### src/rtl/mem_arbiter_if.sv
// Bus bundle between the two requesters (fetch and data), the arbiter and memory.
//
// Handshake: a requester raises *_req with its address/kind/data stable and keeps
// it high until it sees its one-cycle *_done pulse; the arbiter samples the
// request fields only in the grant cycle. Memory sees mem_en for exactly one
// cycle per access and answers reads with a one-cycle mem_valid strobe carrying
// mem_rdata; writes complete after a fixed latency with no strobe.
interface mem_arbiter_if;
  logic        i_req;
  logic [15:0] i_addr;
  logic        i_done;
  logic [15:0] i_rdata;
  logic        d_req;
  logic        d_wr;
  logic [15:0] d_addr;
  logic [15:0] d_wdata;
  logic        d_done;
  logic [15:0] d_rdata;
  logic        mem_en;
  logic        mem_wr;
  logic [15:0] mem_addr;
  logic [15:0] mem_wdata;
  logic [15:0] mem_rdata;
  logic        mem_valid;

  // Arbiter side
  modport slave (
    input  i_req, i_addr, d_req, d_wr, d_addr, d_wdata, mem_rdata, mem_valid,
    output i_done, i_rdata, d_done, d_rdata, mem_en, mem_wr, mem_addr, mem_wdata
  );

  // Requester/memory side
  modport master (
    output i_req, i_addr, d_req, d_wr, d_addr, d_wdata, mem_rdata, mem_valid,
    input  i_done, i_rdata, d_done, d_rdata, mem_en, mem_wr, mem_addr, mem_wdata
  );
endinterface

### src/rtl/mem_arbiter.sv
// Two-port memory arbiter: an instruction-fetch port and a data port share one
// memory. One access at a time, sequenced IDLE -> ISSUE -> WAIT -> DONE.
// Data normally wins, but a fetch is granted right after a data access so a
// continuously requesting data port cannot starve fetches. Reads that see no
// mem_valid within TIMEOUT cycles are abandoned and raise the sticky err flag.
module mem_arbiter #(
  parameter int MEM_LATENCY = 4,
  parameter int TIMEOUT     = 8
) (
  input  logic               clk,
  input  logic               rst_n,
  mem_arbiter_if.slave       bus,
  output logic               busy,
  output logic               err,
  output logic [1:0]         o_dbg_state
);

  localparam int CNT_MAX = (MEM_LATENCY > TIMEOUT) ? MEM_LATENCY : TIMEOUT;
  localparam int CW      = $clog2(CNT_MAX + 1);

  typedef enum logic [1:0] {
    S_IDLE  = 2'd0,
    S_ISSUE = 2'd1,
    S_WAIT  = 2'd2,
    S_DONE  = 2'd3
  } state_t;

  state_t      r_state;
  state_t      w_next;

  logic [CW-1:0] r_cnt;
  logic        r_gnt_data;   // current access belongs to the data port
  logic        r_wr;         // current access is a store
  logic        r_last_data;  // last completed access was a data access
  logic        r_mem_en;
  logic        r_mem_wr;
  logic [15:0] r_mem_addr;
  logic [15:0] r_mem_wdata;
  logic        r_i_done;
  logic        r_d_done;
  logic [15:0] r_i_rdata;
  logic [15:0] r_d_rdata;
  logic        r_busy;
  logic        r_err;

  logic        w_pick_data;
  logic        w_is_read;
  logic        w_wait_end;
  logic        w_grant;
  logic        w_capture;
  logic        w_timeout;
  logic        w_finish;

  // Data wins unless the previous access was data and a fetch is pending.
  assign w_pick_data = bus.d_req & ~(r_last_data & bus.i_req);
  assign w_is_read   = ~(r_gnt_data & r_wr);
  // Reads end on mem_valid or timeout; stores end after the fixed latency.
  assign w_wait_end  = w_is_read ? (bus.mem_valid | (r_cnt >= CW'(TIMEOUT)))
                                 : (r_cnt >= CW'(MEM_LATENCY));

  // State register
  always_ff @(posedge clk or negedge rst_n) begin
    if (!rst_n) r_state <= S_IDLE;
    else        r_state <= w_next;
  end

  // Next-state decode
  always_comb begin
    w_next = r_state;
    case (r_state)
      S_IDLE:  if (bus.i_req | bus.d_req) w_next = S_ISSUE;
      S_ISSUE: w_next = S_WAIT;
      S_WAIT:  if (w_wait_end) w_next = S_DONE;
      S_DONE:  w_next = S_IDLE;
      default: w_next = S_IDLE;
    endcase
  end

  // Per-state event strobes feeding the output registers
  always_comb begin
    w_grant   = 1'b0;
    w_capture = 1'b0;
    w_timeout = 1'b0;
    w_finish  = 1'b0;
    case (r_state)
      S_IDLE: w_grant = bus.i_req | bus.d_req;
      S_WAIT: begin
        w_capture = w_is_read & bus.mem_valid;
        w_timeout = w_is_read & ~bus.mem_valid & (r_cnt >= CW'(TIMEOUT));
        w_finish  = w_wait_end;
      end
      default: ;
    endcase
  end

  // Registered outputs, grant latches, cycle counter and priority history
  always_ff @(posedge clk or negedge rst_n) begin
    if (!rst_n) begin
      r_cnt       <= '0;
      r_gnt_data  <= 1'b0;
      r_wr        <= 1'b0;
      r_last_data <= 1'b0;
      r_mem_en    <= 1'b0;
      r_mem_wr    <= 1'b0;
      r_mem_addr  <= 16'h0000;
      r_mem_wdata <= 16'h0000;
      r_i_done    <= 1'b0;
      r_d_done    <= 1'b0;
      r_i_rdata   <= 16'h0000;
      r_d_rdata   <= 16'h0000;
      r_busy      <= 1'b0;
      r_err       <= 1'b0;
    end else begin
      r_mem_en <= w_grant;
      r_mem_wr <= w_grant & w_pick_data & bus.d_wr;
      r_i_done <= w_finish & ~r_gnt_data;
      r_d_done <= w_finish & r_gnt_data;
      r_busy   <= (w_next != S_IDLE);

      if (w_grant) begin
        r_gnt_data <= w_pick_data;
        r_wr       <= w_pick_data & bus.d_wr;
        r_mem_addr <= w_pick_data ? bus.d_addr : bus.i_addr;
        if (w_pick_data && bus.d_wr) r_mem_wdata <= bus.d_wdata;
      end

      if (r_state == S_ISSUE)                 r_cnt <= CW'(1);
      else if (r_state == S_WAIT && !w_wait_end) r_cnt <= r_cnt + CW'(1);
      else                                    r_cnt <= '0;

      if (w_capture) begin
        if (r_gnt_data) r_d_rdata <= bus.mem_rdata;
        else            r_i_rdata <= bus.mem_rdata;
      end

      if (w_timeout) r_err <= 1'b1;

      if (r_state == S_DONE) r_last_data <= r_gnt_data;
    end
  end

  assign bus.mem_en    = r_mem_en;
  assign bus.mem_wr    = r_mem_wr;
  assign bus.mem_addr  = r_mem_addr;
  assign bus.mem_wdata = r_mem_wdata;
  assign bus.i_done    = r_i_done;
  assign bus.d_done    = r_d_done;
  assign bus.i_rdata   = r_i_rdata;
  assign bus.d_rdata   = r_d_rdata;
  assign busy          = r_busy;
  assign err           = r_err;
  assign o_dbg_state   = r_state;

endmodule

### src/flat_wrapper.sv
// flat-port wrapper written by rule: the top's interface ports become plain ports
module mem_arbiter_flat 
#(
  parameter int MEM_LATENCY = 4,
  parameter int TIMEOUT     = 8
)
  (clk, rst_n, busy, err, o_dbg_state, bus_i_req, bus_i_addr, bus_d_req, bus_d_wr, bus_d_addr, bus_d_wdata, bus_mem_rdata, bus_mem_valid, bus_i_done, bus_i_rdata, bus_d_done, bus_d_rdata, bus_mem_en, bus_mem_wr, bus_mem_addr, bus_mem_wdata);
  mem_arbiter_if bus_i ();
  input  logic clk;
  input  logic rst_n;
  output logic busy;
  output logic err;
  output logic [1:0] o_dbg_state;
  input wire logic [$bits(bus_i.i_req)-1:0] bus_i_req;
  input wire logic [$bits(bus_i.i_addr)-1:0] bus_i_addr;
  input wire logic [$bits(bus_i.d_req)-1:0] bus_d_req;
  input wire logic [$bits(bus_i.d_wr)-1:0] bus_d_wr;
  input wire logic [$bits(bus_i.d_addr)-1:0] bus_d_addr;
  input wire logic [$bits(bus_i.d_wdata)-1:0] bus_d_wdata;
  input wire logic [$bits(bus_i.mem_rdata)-1:0] bus_mem_rdata;
  input wire logic [$bits(bus_i.mem_valid)-1:0] bus_mem_valid;
  output wire logic [$bits(bus_i.i_done)-1:0] bus_i_done;
  output wire logic [$bits(bus_i.i_rdata)-1:0] bus_i_rdata;
  output wire logic [$bits(bus_i.d_done)-1:0] bus_d_done;
  output wire logic [$bits(bus_i.d_rdata)-1:0] bus_d_rdata;
  output wire logic [$bits(bus_i.mem_en)-1:0] bus_mem_en;
  output wire logic [$bits(bus_i.mem_wr)-1:0] bus_mem_wr;
  output wire logic [$bits(bus_i.mem_addr)-1:0] bus_mem_addr;
  output wire logic [$bits(bus_i.mem_wdata)-1:0] bus_mem_wdata;
  assign bus_i.i_req = bus_i_req;
  assign bus_i.i_addr = bus_i_addr;
  assign bus_i.d_req = bus_d_req;
  assign bus_i.d_wr = bus_d_wr;
  assign bus_i.d_addr = bus_d_addr;
  assign bus_i.d_wdata = bus_d_wdata;
  assign bus_i.mem_rdata = bus_mem_rdata;
  assign bus_i.mem_valid = bus_mem_valid;
  assign bus_i_done = bus_i.i_done;
  assign bus_i_rdata = bus_i.i_rdata;
  assign bus_d_done = bus_i.d_done;
  assign bus_d_rdata = bus_i.d_rdata;
  assign bus_mem_en = bus_i.mem_en;
  assign bus_mem_wr = bus_i.mem_wr;
  assign bus_mem_addr = bus_i.mem_addr;
  assign bus_mem_wdata = bus_i.mem_wdata;
  mem_arbiter #(.MEM_LATENCY(MEM_LATENCY), .TIMEOUT(TIMEOUT)) u_core (.clk(clk), .rst_n(rst_n), .bus(bus_i), .busy(busy), .err(err), .o_dbg_state(o_dbg_state));
endmodule
### config.mk
export PLATFORM = asap7
export DESIGN_NAME = mem_arbiter_flat
export DESIGN_NICKNAME = d
export VERILOG_FILES = /design/src/rtl/mem_arbiter_if.sv /design/src/rtl/mem_arbiter.sv /design/src/flat_wrapper.sv
export SDC_FILE = /design/constraint.sdc
export NUM_CORES = 1
export LEC_CHECK = 0
export ABC_AREA = 1
export BUFFER_PORTS_ARGS = -buffer_cell BUFx2_ASAP7_75t_R
export CAP_MARGIN = 30
export CORE_AREA = 0.8 0.8 12.6 12.8
export CORNER = BC
export CTS_CLUSTER_DIAMETER = 8
export DETAILED_ROUTE_END_ITERATION = 10
export DIE_AREA = 0 0 13.4 13.6
export PLACE_DENSITY = 0.71
export SETUP_SLACK_MARGIN = 2.0
export SYNTH_ARGS = -nofsm -noshare
export SYNTH_HDL_FRONTEND = slang
export SYNTH_SLANG_ARGS = --single-unit
### constraint.sdc
# times in ps, capacitances in fF
create_clock -name clk -period 230 [get_ports clk]
set_input_delay 46 -clock clk [delete_from_list [all_inputs] [get_ports clk]]
set_output_delay 46 -clock clk [all_outputs]
set_load 0.5 [all_outputs]
# Word level (Yosys, flattened, before mapping)
# Cells that the tools add are included.
[op_classes]
bitwise_logic = 17
n_reduce_logical = 8
addsub = 1
eq_ne = 3
mux = 11
magnitude_cmp = 2
[ops]
columns = ["op", "n"]
rows = [
  ["2-to-1 mux 16 bit", 1],
  ["bitwise AND 1 bit", 11],
  ["2-to-1 mux 4 bit", 2],
  ["case mux 2 bit (4 select lines)", 1],
  ["AND reduction 2 bit", 3],
  ["2-to-1 mux 1 bit", 5],
  ["adder 4 x 1 -> 4 bit, second input constant", 1],
  ["equality test 2 bit, second input constant", 2],
  ["greater-or-equal comparator 4 x 3 -> 1 bit, second input constant", 1],
  ["greater-or-equal comparator 4 bit, second input constant", 1],
  ["2-to-1 mux 2 bit", 2],
  ["inverter 1 bit", 4],
  ["equality test 2 x 1 -> 1 bit, second input constant", 1],
  ["logical AND 1 bit", 2],
  ["logical NOT 2 bit", 1],
  ["OR 1 bit", 2],
  ["nonzero test 2 bit", 1],
  ["logical NOT 1 bit", 1],
]
[word_totals]
reg_bits = 79
output_inout_bits = 72
wordCells = 57
inputBits = 70

# Depth between registers and ports, before layout
# Gate-level depths: netlist of the first run.
[depth]
ltp_word = 7
ltp_mapped = 7
ltp_nobuf = 6

# Least setup slack after synthesis of the first run
# OpenSTA, ideal clock, no wires.
[synth_timing]
kind = "register to register"
startpoint = "reg u_core.r_state[1], in the netlist u_core.o_dbg_state[1]"
endpoint = "reg u_core.r_mem_addr[10], in the netlist u_core.bus.mem_addr[10]"
path_slack_ps = 42.1
path_buffers = 2
path_stages_with_launch = 8
required_ps = 214.9
arrival_time_ps = 172.8
period_less_slack_ps = 187.9
setup_time_ps = 15.1
cell_sequence = "DFFASRHQNx1 -> NAND2x1 -> AOI21x1 -> BUFx6f -> INVx3 -> BUFx3 -> NAND2x1 -> OAI21x1"
[synth_between]
elab_chain_len = 2
[synth_lines]
columns = ["element", "line_no", "source"]
rows = [
  ["from (decl)", "mem_arbiter.sv:28", "state_t r_state;"],
  ["from (signal assigned)", "mem_arbiter.sv:64", "else r_state <= w_next;"],
  ["logical NOT 2 bit", "mem_arbiter.sv:85", "case (r_state)"],
  ["2-to-1 mux 1 bit", "mem_arbiter.sv:85", ""],
  ["to (signal assigned)", "mem_arbiter.sv:123", "r_mem_addr <= w_pick_data ? bus.d_addr : bus.i_addr;"],
  ["to (decl)", "mem_arbiter.sv:37", "logic [15:0] r_mem_addr;"],
]
# No other way between the ends.
# A chain may end at the register's enable or synchronous reset.

# Worst setup path after layout of the first run
[layout_timing]
startpoint = "reg u_core.r_state[1], in the netlist u_core.o_dbg_state[1]"
endpoint = "reg u_core.r_d_rdata[12], in the netlist u_core.bus.d_rdata[12]"
[layout_between]
elab_chain_len = 3
[layout_lines]
columns = ["element", "line_no", "source"]
rows = [
  ["equality test 2 bit", "mem_arbiter.sv:85", ""],
  ["2-to-1 mux 1 bit", "mem_arbiter.sv:85", ""],
  ["AND reduction 2 bit (no line)", "--", ""],
  ["to (signal assigned)", "mem_arbiter.sv:132", "if (r_gnt_data) r_d_rdata <= bus.mem_rdata;"],
  ["to (decl)", "mem_arbiter.sv:42", "logic [15:0] r_d_rdata;"],
]
# No other way between the ends.

==> qor.yml, run 1 <==
status: "completed"
slew_viol_final: 0
wl_per_cell_um: 1.618
fin_util_pct: 56.27
die_width_um: 13.40
crit_path_start: "u_core.o_dbg_state[1]"
stdcell_area_um2: 78.69
remaining_drc_errors: 0
fmax_mhz: 5310
fin_tns_setup_ps: 0
grt_pass1_vias: 4419
synthesis.yosys.warnings: 1
total_power_w: 0.002622
stdcell_count: 749
drt-pass1-iter-count: 2
slew_headroom_pct: 69.98
synth-compound-area-share_pct: 16.77
synth_area_leader_cell: "DFFASRHQNx1"
grt_max_degree: 36
cts.sinks: 79
powerDensity_nw_per_um2: 33330
synth_top_area_share_pct: 48.66
wl_m2_um: 458
synth-simple-area-share_pct: 24.66
tightestPinTransition_ps: 96.06
synth.area.top_cells: "DFFASRHQNx1 (49%), NOR2x1 (13%), OAI21x1 (10%)"
crit_chain: "INVx3 > AND3x1 > BUFx6f > AOI21x1 > NOR2x1"
hp-class: "input pin to register"
fin_crit_sh_pct: 81.88
fin_worst_skew_ps: 3.034
port_buffers: 141
drv_cap: 0
grt_pass1_wl_um: 2022
worstPathRequired_ps: 263
grt.overflow.total: 0
grt_setup_unrepaired: "false"
drive_gt1_share_pct: 26.93
layout_common_cells: "BUFx2 (145), NOR2x1 (92), INVx1 (83)"
clockRootBuffer: "BUFx4"
critPathLaunchType: "register"
cp_slowest_cell: "DFFASRHQNx1"
layout_commonest_cell: "BUFx2"
end_kind: "register"
fin_nets: 728
p_leak_nw: 33.64
row_count: 44
antenna_left: 0
r2r-end: "u_core.bus.d_rdata[12]"
core_um2: 139.9
vias: 4340
top_layer_used: "M5"
grt_use_total_pct: 8.741
period_needed_ps: 188.3
area_growth_pct: 27.86
pin_count: 142
ff2ff_setup_slack_ps: 42
synth_xor_area_share_pct: 0.5212
ir_drop_v: 0.006515
dieArea_um2: 182.2
die_y_um: 13.60
clkSlewWorstSetupHoldPaths_ps: 17
syn_area_um2: 61.54
postPlaceCellArea_um2: 77.01
yosysSeqAreaShare_pct: 48.66
ys_ff_latch: 79
avgSynthCellArea_um2: 0.1415
via_per_inst: 5.794
place_inst: 734
h-tree-depth: 3
routed-wl-m3_um: 557
synthAdderAreaFrac_pct: 0
synth_comb_area_leader: "simple AND/OR/NAND/NOR gates"
finalHoldViolCount: 0
critPathMaxFanout: 32
wl_m4_um: 143
insertion_delay_ps: 47
tritoncts: "done"
synth_cell_types: 22
drtIter0Drc: 30
hpwl_um: 950.6
antenna_cells: 0
crit_end: "u_core.bus.d_rdata[12]"
wl_um: 1212
critical_path.max_stage_delay_ps: 60
setup_viol: 0
netlist_instances: 435
worst-r2r-cell-count: 5
cts_buffer_depth: 2
rr_startpoint: "u_core.o_dbg_state[1]"
worst-setup-path-type: "register to register"
cts_buffers: 9
place.gp.congestion: 0.5411
initial_core_util_pct: 44.01
cp.arrival_ps: 221
-- worst max-delay path: cells and delay by family, from the launching register on --
family / cells / cell delay (ps)
AOI/OAI and AO/OA: 1 / 14
buffers and inverters: 2 / 41
DFF: 1 / 60
and+or+nand+nor: 2 / 44
-- worst min-delay path by stage --
stage / endpoint / depth (start not counted) / start / slack, ps
final: u_core.bus.mem_addr[11] / 3 / bus_d_addr[11] / 10
after detailed placement: u_core.err / 1 / u_core.err / 38
after global routing: u_core.bus.mem_addr[9] / 3 / bus_d_addr[9] / 8
after floorplan: u_core.bus.d_done / 0 / rst_n / 29
after CTS: u_core.bus.mem_addr[9] / 3 / bus_d_addr[9] / 10
after global placement: u_core.err / 1 / u_core.err / 38
-- synth_stat cells, drive strengths merged --
cell,number
AND2,2
OAI21,53
NAND3,16
AOI21,34
NAND2,45
OR4,1
DFFASRHQN,79
AND3,1
BUF,20
XNOR2,1
AO21,2
XOR2,1
TIEHI,1
INV,86
NOR2,93
-- final cells by class --
cell class	count	area (µm²)
Sequential cell	79	29.95
Clock buffer	14	1.604
Timing Repair Buffer	154	11.46
Inverter	86	3.835
Fill cell	741	61.16
Multi-Input combinational cell	249	25.82
Tie cell	79	3.455
Tap cell	88	2.566
-- what timing repair did --
item | CTS | global route
hold buffers | 1 | 0
hold endpoints to repair | 4 | 0
resized for setup | 0 | 0
setup buffers | 0 | 0
-- layer usage --
metal | global-route usage, % | vias up
M1 | - | 1674
M2 | 19.38 | 2318
M3 | 16.37 | 277
M4 | 3.951 | 71
M5 | 3.456 | 0
M6 | 0 | 0
M7 | 0 | -
-- cells by family (layout without fill, tap and decap cells) --
| family | after synthesis | in the layout |
|---|---|---|
| XOR/XNOR | 2 | 2 |
| AO/OA/AOI/OAI | 89 | 89 |
| buffers and inverters | 106 | 254 |
| flip-flops | 79 | 79 |
| AND/OR/NAND/NOR | 158 | 158 |
| other | 1 | 79 |
-- per-stage QoR --
step / hold slack [ps] / setup WS (ps)
2_1_floorplan: 29.10 / 42.13
3_3_place_gp: 38.15 / 48.42
3_5_place_dp: 38.13 / 47.19
4_1_cts: 9.731 / 44.54
5_1_grt: 8.233 / 35.60
6_report: 10.49 / 41.67
-- flip-flops by register name, indices dropped and copies added (netlist names) --
signal	cells
u_core.bus.d_done	1
u_core.bus.d_rdata	16
u_core.bus.i_done	1
u_core.bus.i_rdata	16
u_core.bus.mem_addr	16
u_core.bus.mem_en	1
u_core.bus.mem_wdata	16
u_core.bus.mem_wr	1
u_core.busy	1
u_core.err	1
u_core.o_dbg_state	2
u_core.r_cnt	4
u_core.r_gnt_data	1
u_core.r_last_data	1
u_core.r_wr	1
-- report_power, final --
part / total (W) / switching (W) / leakage (nW) / internal, W
Clock: 0.000332 / 0.000163 / 1.27 / 0.000168
Combinational: 0.00134 / 0.000802 / 23.1 / 0.000535
Sequential: 0.000954 / 0.0000881 / 9.22 / 0.000866
Power figures use the tool's default switching activity.
==> run 2: changes to the inputs <==
ABC_AREA = 0   (was 1)
CORE_AREA = 0.8 0.8 11.8 12   (was 0.8 0.8 12.6 12.8)
DIE_AREA = 0 0 12.6 12.8   (was 0 0 13.4 13.6)
PLACE_DENSITY = 0.72   (was 0.71)
clock period = 190 ps   (was 230 ps; I/O delays follow)
==> run 2 against run 1 <==
Net effect:
- final cell count decreased by 9.3%
- clock power increased by 28%
- utilization increased by 2.5 points
- register-to-register slack got worse by 35 ps
- combinational power increased by 4%
- clock skew decreased by 0.59 ps
- area after synthesis decreased by 14%
- global-route usage decreased by 0.62 points
- largest power group unchanged
==> qor.yml, run 2 <==
status: "completed"
synth_top_area_share_pct: 56.58  # +7.9 points
hold_start: "bus_d_wdata[15]"
stdcell_count: 679  # -9.3%
synth.most_common_cell: "DFFASRHQNx1"
tightestPinTransition_ps: 90.68  # -5.384 ps
clockRootBuffer: "BUFx4"
netlist_instances: 353  # -19%
p_seq_share_pct: 39.3  # +2.9 points
fin_worst_skew_ps: 2.447  # -0.5874 ps
grt.overflow.total: 0  # unchanged
ir_drop_v: 0.01689  # +160%
slew_headroom_pct: 71.66  # +1.7 points
powerDensity_nw_per_um2: 42250  # +27%
place.gp.congestion: 0.5706  # +5.5%
area_growth_pct: 34.63
fin_crit_sh_pct: 96.73  # +15 points
layout_commonest_cell: "BUFx2"
critical_path.max_stage_delay_ps: 44  # -16 ps
drt-pass1-iter-count: 3  # +1
initial_core_util_pct: 43.61  # -0.39 points
pwr-share-comb_pct: 46.6  # -4.4 points
async_flop_share_pct: 100.0  # unchanged
drtIter0Drc: 60  # +100%
die_width_um: 12.60  # -6.0%
grt_use_total_pct: 8.121  # -0.62 points
via_per_inst: 5.795  # about the same
port_buffers: 141  # unchanged
cp.arrival_ps: 216  # -5 ps
worstPathRequired_ps: 223  # -40 ps
hpwl_um: 827.3  # -13%
fmax_mhz: 5441  # +2.5%
cts.sinks: 79  # unchanged
intPower_w: 0.002060  # +31%
critPathLaunchType: "register"
synth_ff_type: "DFFASRHQNx1"
slew_viol_final: 0  # unchanged
syn_area_um2: 52.93  # -14%
wl_per_cell_um: 1.571  # -2.9%
holdWs_ps: 2.307  # -8.181 ps
dieArea_um2: 161.3  # -12%
h-tree-depth: 3  # unchanged
grt_max_degree: 31  # -14%
rr_startpoint: "u_core.o_dbg_state[0]"
p_sw_w: 0.0009501  # -9.8%
synth_commonest_cells: "DFFASRHQNx1 (79), INVx1 (75), AO21x1 (51)"
min_path_cells: 2  # -1
pwr-share-clk_pct: 14.1  # +1.5 points
grt_pass1_wl_um: 1744  # -14%
critPathMaxFanout: 19  # -41%
synthesis.yosys.warnings: 1  # unchanged
period_needed_ps: 183.8  # -4.540 ps
avgSynthCellArea_um2: 0.1499  # +6.0%
row_count: 41  # -6.8%
insertion_delay_ps: 46  # about the same
stdcell_area_um2: 71.25  # -9.4%
cp_slowest_cell: "DFFASRHQNx1"
cts_buffers: 9  # unchanged
hp-class: "input pin to register"
swShare_pct: 31.56  # -8.6 points
core_um2: 121.3  # -13%
synth_cell_types: 31  # +41%
pin_count: 142  # unchanged
crit_chain: "BUFx3 > INVx6 > OR5x1 > BUFx3 > NAND2x1 > OA21x2"
fin_tns_setup_ps: 0  # unchanged
place_inst: 651  # -11%
layout_common_cells: "BUFx2 (152), DFFASRHQNx1 (79), TIEHIx1 (79)"
antenna_left: 0  # unchanged
remaining_drc_errors: 0  # unchanged
grt_pass1_vias: 4025  # -8.9%
critPathBufInv: 3  # +1
path_common_cell: "BUFx3"
cts_buffer_depth: 2  # unchanged
wl_um: 1067  # -12%
yosysSeqAreaShare_pct: 56.58  # +7.9 points
antenna_cells: 0  # unchanged
setup_viol: 0  # unchanged
ys_ff_latch: 79  # unchanged
worst-setup-path-type: "register to register"
die_y_um: 12.80  # -5.9%
fin_nets: 662  # -9.1%
p_leak_nw: 32.86  # -2.3%
end_kind: "register"
crit_cells: 6  # +1
clkSlewWorstSetupHoldPaths_ps: 18  # about the same
postPlaceCellArea_um2: 68.53  # -11%
tritoncts: "done"
finalHoldViolCount: 0  # unchanged
drive_gt1_share_pct: 43.89  # +17 points
crit_path_start: "u_core.o_dbg_state[0]"
grt_setup_unrepaired: "false"
vias: 3935  # -9.3%
cp_top_family: "buffers and inverters"
worst-r2r-cell-count: 6  # +1
synth.area.top_cells: "DFFASRHQNx1 (57%), AO21x1 (8.4%), INVx1 (6.2%)"
drv_cap: 0  # unchanged
synth_area_leader_cell: "DFFASRHQNx1"
run 2: cell types whose count changed after synthesis, sizes merged, moves of 27 or more:
cell	delta
AO21	+49
AOI21	-33
NOR2	-71
AND2	+32
OAI21	-51
NAND2	-27
run 2: power by group through the flow:
stage	Combinational (W)	Sequential, W	Clock, W
final	0.00140	0.00118	0.000424
after global routing	0.00148	0.00119	0.000449
after CTS	0.00140	0.00119	0.000429
after detailed placement	0.00137	0.00121	0
after global placement	0.00136	0.00121	0
after floorplan	0.000973	0.00119	0
run 2: stage by stage:
stage	utilization, %	total power, W	setup slack (ps)
after floorplan	-	0.002162	21.63
after global placement	56.47	0.002568	4.875
after detailed placement	56.47	0.002586	0.9914
after CTS	58.10	0.003016	5.615
after global routing	58.72	0.003124	2.264
final	58.72	0.003010	6.210
run 2: cell families after synthesis:
family                    count (synthesis)  share of synthesized area, %
buffers and inverters                    95                         10.19
AOI/OAI and AO/OA                        91                         17.88
and+or+nand+nor                          84                         14.35
DFF                                      79                         56.58
xor gates and xnor gates                  3                        0.9091
other                                     1                       0.08264
run 2: worst register-to-register path: cells and delay by family, from the launching register on:
| family | cells | stage delay [ps] |
|---|---|---|
| AOI/OAI and AO/OA | 1 | 17 |
| buffers and inverters | 3 | 52 |
| DFF | 1 | 44 |
| and+or+nand+nor | 2 | 57 |
run 2: per-layer routing:
layer	vias up	track usage (%)	wire (µm)
M1	1491	-	-
M2	2103	16.74	374
M3	249	16.42	527
M4	92	3.208	104
M5	0	3.684	61
M6	0	0	0
M7	-	0	0
run 2: path summary, 6_finish.rpt:
| check | endpoint | slack [ps] |
|---|---|---|
| setup / recovery | u_core.bus.d_rdata[14] | 6 |
| hold / removal | u_core.bus.mem_wdata[15] | 2 |
| setup reg to reg | u_core.bus.d_rdata[14] | 6 |
| hold reg to reg | u_core.err | 38 |
| max in group asynchronous | u_core.bus.mem_wdata[1] | 115 |
| min in group asynchronous | u_core.bus.d_rdata[11] | 10 |
run 2: area by class of cell:
type | count | area [µm²]
flip-flops and latches | 79 | 29.95
clock inverters | 2 | 0.1458
inverters | 79 | 3.616
fillers | 675 | 50.10
multi-input cells | 178 | 17.54
tie cells | 79 | 3.455
repair buffers | 166 | 12.51
clock buffers | 14 | 1.648
well taps | 82 | 2.391
run 2: timing repair:
action	CTS	global route
endpoints found under the setup margin	18	13
gates resized for setup	1	0
hold buffers	0	9
pin swaps	0	0
hold endpoints to repair	0	11
setup buffers	2	1
==> run 3: changes to the inputs <==
clock period = 220 ps   (was 190 ps; I/O delays follow)
==> run 3 against run 2 <==
Net effect:
- utilization fell by 1.1 points
- clock skew fell by 0.12 ps
- setup slack improved by 18 ps
- count of clock-buffer cells in the layout rose by 1
- sequential power fell by 11%
- clock power fell by 7.5%
- final cell count fell by 2.8%
- combinational power fell by 19%
- critical path depth fell by 2
- critical path type unchanged
- critical endpoint is now u_core.bus.mem_wdata[8]
==> qor.yml, run 3 (synthesized netlist as in run 2, its figures left out) <==
cp_slowest_cell: "DFFASRHQNx1"
insertion_delay_ps: 46  # about the same
pin_count: 142  # unchanged
hp-class: "input pin to async pin"
h-tree-depth: 3  # unchanged
via_per_inst: 5.726  # -1.2%
tightestPinTransition_ps: 91.01  # +0.3316 ps
worst-setup-path-type: "register to register"
area_growth_pct: 32.12
cp.arrival_ps: 237  # +21 ps
period_needed_ps: 196.0  # +12.17 ps
routed-wl-m3_um: 501  # -4.9%
pwr-share-comb_pct: 44.1  # -2.5 points
vias: 3779  # -4.0%
rr_startpoint: "u_core.o_dbg_state[0]"
die_y_um: 12.80  # unchanged
remaining_drc_errors: 0  # unchanged
critPathMaxFanout: 18  # -1
drv_cap: 0  # unchanged
fin_worst_skew_ps: 2.322  # -0.1245 ps
end_kind: "register"
powerDensity_nw_per_um2: 36870  # -13%
grt_pass1_wl_um: 1708  # -2.1%
initial_core_util_pct: 43.61  # unchanged
critical_path.max_stage_delay_ps: 70  # +26 ps
drt-pass1-iter-count: 4  # +1
tritoncts: "done"
clkSlewWorstSetupHoldPaths_ps: 18  # about the same
ir_drop_v: 0.01420  # -16%
drive_gt1_share_pct: 42.04  # -1.8 points
fin_ws_ps: 24.04  # +17.83 ps
wl_um: 1041  # -2.4%
finalHoldViolCount: 0  # unchanged
grt.overflow.total: 0  # unchanged
dp_slack_ps: 28.31  # +27.32 ps
pwr-share-clk_pct: 15.2  # +1.1 points
die_width_um: 12.60  # unchanged
intPower_w: 0.001774  # -14%
antenna_left: 0  # unchanged
cts.sinks: 79  # unchanged
fin_tns_setup_ps: 0  # unchanged
fin_nets: 643  # -2.9%
layout_common_cells: "BUFx2 (144), DFFASRHQNx1 (79), TIEHIx1 (79)"
slew_headroom_pct: 71.56  # -0.10 points
grt_pass1_vias: 3892  # -3.3%
layout_commonest_cell: "BUFx2"
swShare_pct: 31.20  # -0.36 points
crit_path_start: "u_core.o_dbg_state[0]"
cts_buffers: 9  # unchanged
worstPathRequired_ps: 261  # +39 ps
p_leak_nw: 31.95  # -2.8%
cp_top_family: "flip-flops"
grt_max_degree: 45  # +45%
cts_resized: 0  # -1
critPathBufInv: 1  # -2
hpwl_um: 798.7  # -3.5%
cts_buffer_depth: 2  # unchanged
wl_per_cell_um: 1.577  # +0.37%
core_um2: 121.3  # unchanged
antenna_cells: 0  # unchanged
clockRootBuffer: "BUFx4"
wl_m4_um: 98  # -5.8%
dieArea_um2: 161.3  # unchanged
drtIter0Drc: 48  # -20%
critPathLaunchType: "register"
grt_use_total_pct: 7.994  # -0.13 points
fmax_mhz: 5103  # -6.2%
wl_m2_um: 375  # +0.27%
slew_viol_final: 0  # unchanged
port_buffers: 141  # unchanged
row_count: 41  # unchanged
status: "completed"
setup_viol: 0  # unchanged
grt_setup_unrepaired: "false"
p_seq_share_pct: 40.7  # +1.4 points
crit_chain: "NAND3x1 > AO211x2 > INVx2 > AO21x1"
p_sw_w: 0.0008045  # -15%
place.gp.congestion: 0.5744  # +0.67%
fin_crit_sh_pct: 89.07  # -7.7 points
run 3: cell count changes in the layout (fill, tap and decap cells not counted), sizes merged:
cell  delta
INV      -1
BUF     -18
run 3: final cells by class:
type | count | area, µm²
clock buffer | 15 | 1.881
clock inverter | 1 | 0.08748
fill | 675 | 51.42
inverter | 79 | 3.601
multi-input combinational | 178 | 17.54
sequential | 79 | 29.95
tap | 82 | 2.391
tie | 79 | 3.455
timing repair buffer | 147 | 11.02
run 3: power by group through the flow:
stage | clock, W | sequential [W] | combinational, W
4_1_cts | 0.000399 | 0.00105 | 0.00115
3_3_place_gp | 0 | 0.00106 | 0.00113
5_1_grt | 0.000414 | 0.00106 | 0.00120
6_report | 0.000392 | 0.00105 | 0.00114
3_5_place_dp | 0 | 0.00107 | 0.00114
2_1_floorplan | 0 | 0.00103 | 0.000840
run 3: worst paths after layout:
path                                                 to  cells after the start  slack [ps]
worst max-delay path            u_core.bus.mem_wdata[8]                      4          24
worst min-delay path             u_core.bus.i_rdata[13]                      2           4
worst min register to register               u_core.err                      1          38
min in group clk                u_core.bus.mem_wdata[4]                      2           9
worst max register to register  u_core.bus.mem_wdata[8]                      4          24
max in group asynchronous         u_core.bus.i_rdata[6]                      3         157
run 3: stage by stage:
step                cell area, µm²  instances  utilization (%)  hold WS, ps  power (W)
floorplan                    56.34        431                -        27.10   0.001867
global placement             67.88        643            55.94        38.42   0.002194
CTS                          69.93        660            57.62        3.377   0.002597
finish                       69.93        660            57.62        3.890   0.002578
detailed placement           67.88        643            55.94        37.93   0.002208
global route                 69.93        660            57.62        2.501   0.002682
run 3: worst register-to-register path: cells and delay by family (launching register included):
family                 cells  stage delay (ps)
DFF                        1               70
AOI/OAI and AO/OA          2               65
buffers and inverters      1               30
and+or+nand+nor            1               27
run 3: per-layer routing:
layer  up-vias  global-route usage, %  share of wire [%]
M2        1979                  16.81                 36
M3         257                  15.79                 48
M1        1453                      -                  -
M6           0                      0                  0
M5           0                  3.633                6.3
M7           -                      0                  0
M4          90                  3.281                9.4
run 3: timing repair:
item,in CTS,in global routing
hold buffers,1,0
endpoints found under the hold margin,7,0
setup buffers,0,0
